$ cat config.mk
export PLATFORM = asap7
export DESIGN_NAME = countdown_bcd_timer
export DESIGN_NICKNAME = d
export VERILOG_FILES = /design/src/rtl/countdown_bcd_timer.sv
export SDC_FILE = /design/constraint.sdc
export NUM_CORES = 1
export LEC_CHECK = 0
export BUFFER_PORTS_ARGS = -buffer_cell BUFx2_ASAP7_75t_R
export CORE_ASPECT_RATIO = 0.75
export CORE_MARGIN = 0.5
export CORE_UTILIZATION = 59
export CORNER = TC
export CTS_BUF_LIST = BUFx16f_ASAP7_75t_R
export DETAILED_ROUTE_END_ITERATION = 12
export HOLD_SLACK_MARGIN = 12.0
export PLACE_DENSITY = 0.79
export SETUP_SLACK_MARGIN = 2.0
export SLEW_MARGIN = 20
export SYNTH_ARGS = -nofsm -noshare
export SYNTH_HDL_FRONTEND = slang
export SYNTH_SLANG_ARGS = --single-unit
$ cat constraint.sdc
# times in ps, capacitances in fF
create_clock -name clock -period 480 [get_ports clock]
set_input_delay 48 -clock clock [delete_from_list [all_inputs] [get_ports clock]]
set_output_delay 48 -clock clock [all_outputs]
set_load 1 [all_outputs]
$ cat src/rtl/countdown_bcd_timer.sv
// rtl/countdown_bcd_timer.sv - MM:SS BCD countdown timer with strike-scaled decrement rate
module countdown_bcd_timer #(
    parameter int CLK_HZ = 27000000
) (
    input  logic        clock,
    input  logic        reset_n,
    input  logic        load,
    input  logic [15:0] load_bcd,
    input  logic        start,
    input  logic        stop,
    input  logic [1:0]  strikes,
    output logic [3:0]  min_tens,
    output logic [3:0]  min_ones,
    output logic [3:0]  sec_tens,
    output logic [3:0]  sec_ones,
    output logic        running,
    output logic        tick,
    output logic        expired,
    output logic        load_err
);

    localparam int CW = $clog2(CLK_HZ + 1);
    localparam logic [CW-1:0] PM1_SLOW = CW'(CLK_HZ - 1);
    localparam logic [CW-1:0] PM1_MID  = CW'((CLK_HZ * 3) / 4 - 1);
    localparam logic [CW-1:0] PM1_FAST = CW'(CLK_HZ / 2 - 1);

    localparam logic [1:0] S_IDLE    = 2'd0;
    localparam logic [1:0] S_RUN     = 2'd1;
    localparam logic [1:0] S_PAUSED  = 2'd2;
    localparam logic [1:0] S_EXPIRED = 2'd3;

    logic [1:0]    state;
    logic [CW-1:0] count;
    logic [CW-1:0] pm1;
    logic [15:0]   bcd;
    logic [15:0]   dec;
    logic          load_ok;
    logic          period_done;
    logic          dec_zero;
    logic          time_zero;

    assign {min_tens, min_ones, sec_tens, sec_ones} = bcd;
    assign running = (state == S_RUN);
    assign expired = (state == S_EXPIRED);

    always_comb begin
        case (strikes)
            2'd0:    pm1 = PM1_SLOW;
            2'd1:    pm1 = PM1_MID;
            default: pm1 = PM1_FAST;
        endcase
    end

    assign load_ok = (load_bcd[15:12] <= 4'd9) && (load_bcd[11:8] <= 4'd9) &&
                     (load_bcd[7:4] <= 4'd5) && (load_bcd[3:0] <= 4'd9);
    // >= rather than == so a mid-period rate increase fires at once instead of wrapping
    assign period_done = (count >= pm1);
    assign time_zero   = (bcd == 16'h0000);

    always_comb begin
        dec = bcd;
        if (bcd[3:0] != 4'd0) begin
            dec[3:0] = bcd[3:0] - 4'd1;
        end else begin
            dec[3:0] = 4'd9;
            if (bcd[7:4] != 4'd0) begin
                dec[7:4] = bcd[7:4] - 4'd1;
            end else begin
                dec[7:4] = 4'd5;
                if (bcd[11:8] != 4'd0) begin
                    dec[11:8] = bcd[11:8] - 4'd1;
                end else begin
                    dec[11:8]  = 4'd9;
                    dec[15:12] = bcd[15:12] - 4'd1;
                end
            end
        end
    end

    assign dec_zero = (dec == 16'h0000);

    always_ff @(posedge clock or negedge reset_n) begin
        if (!reset_n) begin
            state    <= S_IDLE;
            count    <= '0;
            bcd      <= 16'h0000;
            tick     <= 1'b0;
            load_err <= 1'b0;
        end else begin
            tick     <= 1'b0;
            load_err <= 1'b0;

            // Counting proceeds regardless of requests; a rejected load must not disturb it
            if (state == S_RUN) begin
                if (period_done) begin
                    count <= '0;
                    tick  <= 1'b1;
                    bcd   <= dec;
                    if (dec_zero) begin
                        state <= S_EXPIRED;
                    end
                end else begin
                    count <= count + CW'(1);
                end
            end

            if (load) begin
                if (load_ok && state != S_RUN) begin
                    bcd   <= load_bcd;
                    state <= S_IDLE;
                    count <= '0;
                end else begin
                    load_err <= 1'b1;
                end
            end else if (stop) begin
                if (state == S_RUN && !(period_done && dec_zero)) begin
                    state <= S_PAUSED;
                end
            end else if (start) begin
                if ((state == S_IDLE || state == S_PAUSED) && !time_zero) begin
                    state <= S_RUN;
                    if (state == S_IDLE) begin
                        count <= '0;
                    end
                end
            end
        end
    end

endmodule

==> out/qor.yml, run 1 <==
timing:
  timing_hold_violations_final: 0
  final_layout_worst_hold_slack_ps: 34.7
  timing_worst_slew_pin_value_ps: 200
  fin_crit_sh_pct: 89.8
  timing.final.ws_setup_ps: 48.8
  finalClockSkew_ps: 2.53
  timing.final.setup_violations: 0
  max_freq_mhz: 2320
  setup_tns_ps: 0
  rsz0062_at_grt: "false"
  finalCriticalPeriod_ps: 431
  timing_max_transition_violations_final: 0
  max-slew-margin-rel_pct: 37.5
logic_synthesis:
  synthTopCellsByArea: "DFFASRHQNx1_ASAP7_75t_R (38%), OR3x1_ASAP7_75t_R (5.4%), NAND2x1_ASAP7_75t_R (4.8%)"
  yosysWarnings: 1
  synth_seq_area_share_pct: 37.8
  netlist_instances: 340
  synth-async-reset-ratio_pct: 100
  synth.lib_cells_used.distinct: 40
  synthMostInstantiatedCell: "DFFASRHQNx1_ASAP7_75t_R"
  synth_top_area_share_pct: 37.8
  netlist_area_sq_um: 45.2
  ys.flop_type: "DFFASRHQNx1_ASAP7_75t_R"
  synth_commonest_cells: "DFFASRHQNx1_ASAP7_75t_R (45), INVx1_ASAP7_75t_R (40), OR3x1_ASAP7_75t_R (28), NAND2x1_ASAP7_75t_R (25), AND3x1_ASAP7_75t_R (24)"
  yosys_register_bits: 45
  synth.largest_area_cell: "DFFASRHQNx1_ASAP7_75t_R"
  syn-mean-instance-area_sq_um: 0.133
power:
  max-vdd-ir-drop_mv: 3.43
  cellLeakagePower_nw: 39.6
  power.share.clock_pct: 30.7
  sequentialPowerShare_pct: 36.8
  power_switching_w: 0.000131
  intPower_w: 0.000250
  switching_share_pct: 34.5
  powerDensity_nw_per_um2: 7250
  combinational_group_share_of_total_power_pct: 32.5
layout:
  final_nets: 445
  fill_cells: 409
  layout-drive-gt1-share_pct: 31.4
  multiInputGateArea_sq_um: 25.2
  area_growth_syn_to_layout_pct: 16.3
  seqCellArea_sq_um: 17.1
  antenna_cells_inserted: 0
drt:
  first_pass_iters: 4
  postRouteWirelength_um: 923
  top_signal_layer_used: "M5"
  wl_m2_um: 369
  vias: 3600
  m4WireLength_um: 125
  avgViaCountPerCell: 7.55
  antenna_violating_nets_post_route: 0
  drt-initial-drc-count: 104
  route.detailed.drc: 0
  drt-wirelength-per-cell_um: 1.94
  dr_wl_m3_um: 404
global_routing:
  overflow: 0
  globalRouteTotalUtil_pct: 12.1
  grt_pass1_vias: 3096
  grt_start_max_net_pins: 46
  first_pass_grt_wire_length_mm: 1.49
clock_network:
  cts.root.buffer_cell: "BUFx16f_ASAP7_75t_R"
  clock_network_latency_to_the_later_pin_of_the_worst_skew_pair_ps: 41
  max-clock-path-buffers: 2
  clock_tree_from_tritoncts: "done"
  cts_post_setup_buffers_inserted: 0
  ctsResizeCount: 0
  cts_hold_repair.buffers: 0
  htree_num_levels: 2
  cts.sink_count: 45
  cts_inserted_buffers: 5
  clock_edge_transition_at_the_registers_on_the_reported_setup_and_hold_paths_ps: 12
setup_path:
  cp_cell_sequence: "OR4x1, OR2x2, OR5x1, AO222x2, NAND3x1, OAI21x1, INVx2, AO32x1, AO221x1"
  rr_worst_depth: 9
  setup.worst_path.class: "reg2reg"
  timing.critical_path.required_ps: 502
  largest_fanout_of_any_net_on_the_critical_path: 25
  cp_startpoint_kind: "register"
  rrSetupSlack_ps: 49
  critical-path-max-stage-delay_ps: 72
  r2r_end: "bcd[1]"
  worst_r2r_startpoint: "count[11]"
  path_delay_family: "simple AND/OR/NAND/NOR gates"
  worst_setup_path_end_kind: "register"
  cp_slowest_cell: "DFFASRHQNx1_ASAP7_75t_R"
  critPathBufInv: 1
  critical_path_depth: 9
  cp.arrival_ps: 453
floorplan:
  floorplan.die_area_sq_um: 95.3
  floorplan.initialDensity_pct: 61.7
  die_width_um: 11.1
  boundaryPins: 43
  core_sq_um: 73.2
  chipHeight_um: 8.58
  row_count: 27
worst_hold_path:
  holdCritPathClass: "in2reg"
  holdPathStages: 3
  hold_worst_path_end: "bcd[5]"
  start_point_of_the_worst_hold_path: "load_bcd[5]"
place:
  setup_ws_pre_cts_ps: 51.4
  detailed_place_hpwl_um: 687
  globalplace.congestion: 0.574
  place.port_buffers: 42
flow_run:
  drv_cap: 0
run_status:
  run_status: "completed"
-- per-stage QoR --
stage	total power, W	utilization, %	area (sq um)	instances
after floorplan	0.000233	-	47.1	384
after global placement	0.000262	69.4	50.8	469
after detailed placement	0.000264	69.4	50.8	469
after CTS	0.000381	71.8	52.5	477
after global routing	0.000393	71.8	52.5	477
final	0.000381	71.8	52.5	477
-- placed cells by master, fill, tap and decap left out, types with 2 or more instances in the layout --
master,instances
OR4x1_ASAP7_75t_R,12
INVx2_ASAP7_75t_R,3
AO21x1_ASAP7_75t_R,19
XOR2x2_ASAP7_75t_R,3
NOR2x1_ASAP7_75t_R,9
OR2x2_ASAP7_75t_R,17
BUFx16f_ASAP7_75t_R,5
TIEHIx1_ASAP7_75t_R,45
AO32x1_ASAP7_75t_R,5
OAI22x1_ASAP7_75t_R,3
NAND2x1_ASAP7_75t_R,25
OA21x2_ASAP7_75t_R,14
OR3x1_ASAP7_75t_R,28
OA22x2_ASAP7_75t_R,2
AND3x1_ASAP7_75t_R,24
DFFASRHQNx1_ASAP7_75t_R,45
AND4x1_ASAP7_75t_R,5
NAND3x1_ASAP7_75t_R,2
INVx1_ASAP7_75t_R,41
AO221x1_ASAP7_75t_R,2
OA211x2_ASAP7_75t_R,9
OAI21x1_ASAP7_75t_R,9
BUFx2_ASAP7_75t_R,42
AO222x2_ASAP7_75t_R,3
OR5x1_ASAP7_75t_R,10
AND2x2_ASAP7_75t_R,16
XNOR2x2_ASAP7_75t_R,12
-- per-layer routing --
| metal | up-vias | track usage [%] |
|---|---|---|
| M4 | 32 | 3.32 |
| M1 | 1325 | - |
| M3 | 290 | 20.7 |
| M6 | 0 | 0 |
| M5 | 0 | 2.49 |
| M2 | 1953 | 33.2 |
| M7 | - | 0 |
-- sequential cells by signal, indices dropped and copies added, names as in the netlist --
signal / count
tick: 1
count: 25
bcd: 16
state: 2
load_err: 1
-- worst register-to-register path: cells and delay by family (launching register included) --
family | cells | stage delay, ps
DFF | 1 | 72
buffers and inverters | 1 | 60
AOI/OAI and AO/OA | 4 | 135
and+or+nand+nor | 4 | 147
-- kinds of logic after synthesis --
logic type             share of synthesized area (%)
AND/OR/NAND/NOR                                 31.7
AO/OA/AOI/OAI                                   18.4
buffers and inverters                           6.32
flip-flops                                      37.8
other                                         0.0968
XOR/XNOR                                        5.71
-- power groups by stage --
stage,registers (W),clock network [W],logic (W)
4_1_cts,0.000140,0.000118,0.000124
5_1_grt,0.000142,0.000121,0.000130
6_report,0.000140,0.000117,0.000124
2_1_floorplan,0.000133,0,0.000100
3_3_place_gp,0.000140,0,0.000122
3_5_place_dp,0.000141,0,0.000123
-- final cells by class --
class	instances	area share, %
multi-input cells	241	48.0
flip-flops and latches	45	32.5
repair buffers	43	5.99
tie cells	45	3.75
inverters	41	3.44
clock buffers	5	3.05
well taps	54	3.00
clock inverters	3	0.305
-- how the worst max path moves through the flow --
| stage | startpoint | to | slack [ps] |
|---|---|---|---|
| floorplan | count[0] | count[21] | 84 |
| global placement | count[11] | bcd[1] | 61 |
| detailed placement | count[11] | bcd[1] | 51 |
| CTS | count[11] | bcd[1] | 52 |
| global route | count[11] | bcd[1] | 40 |
| finish | count[11] | bcd[1] | 49 |
Note: power is estimated with default switching activity, not from simulation.
==> inputs of run 2 (changes only) <==
--- a/config.mk
+++ b/config.mk
@@ -11,6 +11,7 @@
 export CORE_UTILIZATION = 59
 export CORNER = TC
 export CTS_BUF_LIST = BUFx16f_ASAP7_75t_R
+export CTS_CLUSTER_SIZE = 40
 export DETAILED_ROUTE_END_ITERATION = 12
 export HOLD_SLACK_MARGIN = 12.0
 export PLACE_DENSITY = 0.79
==> constraint.sdc (replaced) <==
# times in ps, capacitances in fF
create_clock -name clock -period 440 [get_ports clock]
set_input_delay 44 -clock clock [delete_from_list [all_inputs] [get_ports clock]]
set_output_delay 44 -clock clock [all_outputs]
set_load 1 [all_outputs]
==> out/qor.yml, run 2 (synthesis gave the netlist of run 1 again) <==
floorplan:
  core_sq_um: 73.2  # unchanged
  chipHeight_um: 8.58  # unchanged
  boundaryPins: 43  # unchanged
  floorplan.initialDensity_pct: 61.7  # unchanged
  floorplan.die_area_sq_um: 95.3  # unchanged
  die_width_um: 11.1  # unchanged
  row_count: 27  # unchanged
layout:
  largest_registers: "count (25), bcd (16), state (2)"
  postLayoutCellArea_sq_um: 53.5  # +1.8%
  area_growth_syn_to_layout_pct: 18.4
  max_flop_register: "count"
  finalCoreUtilization_pct: 73.1  # +1.3 points
  largest_register_ffs: 25  # unchanged
  antenna_cells_inserted: 0  # unchanged
  layout-drive-gt1-share_pct: 33.0  # +1.6 points
  final_cell_mix: "DFFASRHQNx1_ASAP7_75t_R (45), TIEHIx1_ASAP7_75t_R (45), BUFx2_ASAP7_75t_R (42)"
  final_nets: 456  # +2.5%
global_routing:
  overflow: 0  # unchanged
  grt_pass1_vias: 3138  # +1.4%
  first_pass_grt_wire_length_mm: 1.48  # -0.47%
  globalRouteTotalUtil_pct: 12.0  # -0.082 points
  grt_start_max_net_pins: 46  # unchanged
setup_path:
  timing.critical_path.to: "count[14]"
  worst_setup_path_end_kind: "register"
  critical_path_depth: 8  # -1
  critical-path-max-stage-delay_ps: 69  # -3 ps
  largest_fanout_of_any_net_on_the_critical_path: 25  # unchanged
  critPathBufInv: 0  # -1
  timing.critical_path.required_ps: 461  # -41 ps
  rrSetupSlack_ps: 19  # -30 ps
  rr_worst_depth: 8  # -1
  cp_cell_sequence: "AND3x2, AND4x1, AND4x2, AND4x1, AO21x1, OR5x1, AND3x4, AND3x1"
  worst_r2r_startpoint: "bcd[1]"
  cp.arrival_ps: 442  # -11 ps
  setup.worst_path.start: "bcd[1]"
  cp_common_cell: "AND4x1_ASAP7_75t_R"
  cp_slowest_cell: "DFFASRHQNx1_ASAP7_75t_R"
  r2r_end: "count[14]"
  path_delay_family: "simple AND/OR/NAND/NOR gates"
  cp_startpoint_kind: "register"
  setup.worst_path.class: "reg2reg"
clock_network:
  cts_inserted_buffers: 5  # unchanged
  cts.root.buffer_cell: "BUFx16f_ASAP7_75t_R"
  clock_edge_transition_at_the_registers_on_the_reported_setup_and_hold_paths_ps: 12  # about the same
  cts_hold_repair.buffers: 0  # unchanged
  clock_tree_from_tritoncts: "done"
  clock_network_latency_to_the_later_pin_of_the_worst_skew_pair_ps: 41  # about the same
  cts.sink_count: 45  # unchanged
  max-clock-path-buffers: 2  # unchanged
  cts_post_setup_buffers_inserted: 0  # unchanged
  htree_num_levels: 2  # unchanged
  ctsResizeCount: 0  # unchanged
power:
  power.share.clock_pct: 29.9  # -0.8 points
  switching_share_pct: 33.9  # -0.54 points
  powerDensity_nw_per_um2: 7790  # +7.5%
  combinational_group_share_of_total_power_pct: 33.9  # +1.4 points
  power_switching_w: 0.000142  # +7.7%
  sequentialPowerShare_pct: 36.3  # -0.5 points
  max-vdd-ir-drop_mv: 2.97  # -13%
  intPower_w: 0.000275  # +10%
  cellLeakagePower_nw: 41.6  # +5.0%
place:
  setup_ws_pre_cts_ps: 24.3  # -27.1 ps
  detailed_place_hpwl_um: 704  # +2.4%
  globalplace.congestion: 0.584  # +1.8%
  dpl-instance-area_sq_um: 51.8  # +2.0%
  place.port_buffers: 42  # unchanged
timing:
  timing.final.setup_violations: 0  # unchanged
  timing.final.ws_setup_ps: 18.9  # -29.9 ps
  finalCriticalPeriod_ps: 421  # -10.1 ps
  fin_crit_sh_pct: 95.7  # +5.9 points
  finalClockSkew_ps: 2.89  # +0.359 ps
  timing_hold_violations_final: 0  # unchanged
  timing_worst_slew_pin_value_ps: 194  # -5.66 ps
  setup_tns_ps: 0  # unchanged
  rsz0062_at_grt: "false"
  timing_max_transition_violations_final: 0  # unchanged
  max_freq_mhz: 2370  # +2.4%
  max-slew-margin-rel_pct: 39.2  # +1.8 points
drt:
  antenna_violating_nets_post_route: 0  # unchanged
  postRouteWirelength_um: 924  # +0.11%
  drt-wirelength-per-cell_um: 1.90  # -1.9%
  vias: 3614  # +0.39%
  drt-initial-drc-count: 109  # +4.8%
  avgViaCountPerCell: 7.42  # -1.7%
  first_pass_iters: 4  # unchanged
  route.detailed.drc: 0  # unchanged
run_status:
  run_status: "completed"
flow_run:
  drv_cap: 0  # unchanged
worst_hold_path:
  holdCritPathClass: "in2reg"
[run 2: power groups by stage]
stage | registers [W] | clock network (W) | logic (W)
global placement | 0.000151 | 0 | 0.000139
finish | 0.000151 | 0.000125 | 0.000141
CTS | 0.000150 | 0.000125 | 0.000141
global route | 0.000153 | 0.000129 | 0.000147
detailed placement | 0.000152 | 0 | 0.000140
floorplan | 0.000145 | 0 | 0.000109
[run 2: worst min-delay path by stage]
stage | startpoint | end | slack (ps) | cells after the start
floorplan | reset_n | bcd[0] | 23 | 0
global placement | state[1] | state[1] | 67 | 1
detailed placement | state[1] | state[1] | 68 | 1
CTS | load_bcd[10] | bcd[10] | 30 | 2
global route | load_bcd[10] | bcd[10] | 31 | 2
finish | load_bcd[10] | bcd[10] | 30 | 2
[run 2: area by class of cell]
cell class | count | area, sq um
Timing Repair Buffer | 54 | 4.17
Multi-Input combinational cell | 241 | 25.2
Fill cell | 390 | 19.7
Inverter | 41 | 1.81
Tie cell | 45 | 1.97
Clock buffer | 5 | 1.60
Sequential cell | 45 | 17.1
Tap cell | 54 | 1.57
Clock inverter | 2 | 0.102
[run 2: layer usage]
| metal | part of all wire (%) | wire, um | up-vias | global-route usage (%) |
|---|---|---|---|---|
| M2 | 39 | 357 | 1952 | 32.6 |
| M6 | 0 | 0 | 0 | 0 |
| M1 | - | - | 1346 | - |
| M3 | 45 | 412 | 286 | 21.0 |
| M4 | 14 | 133 | 30 | 3.32 |
| M7 | 0 | 0 | - | 0 |
| M5 | 2.3 | 21 | 0 | 2.23 |
[run 2: per-stage QoR]
step / std cells / power (W) / hold slack (ps)
after global routing: 487 / 0.000429 / 31.0
after floorplan: 384 / 0.000254 / 22.8
after global placement: 480 / 0.000291 / 67.4
after CTS: 487 / 0.000416 / 30.3
final: 487 / 0.000417 / 30.2
after detailed placement: 480 / 0.000292 / 67.6
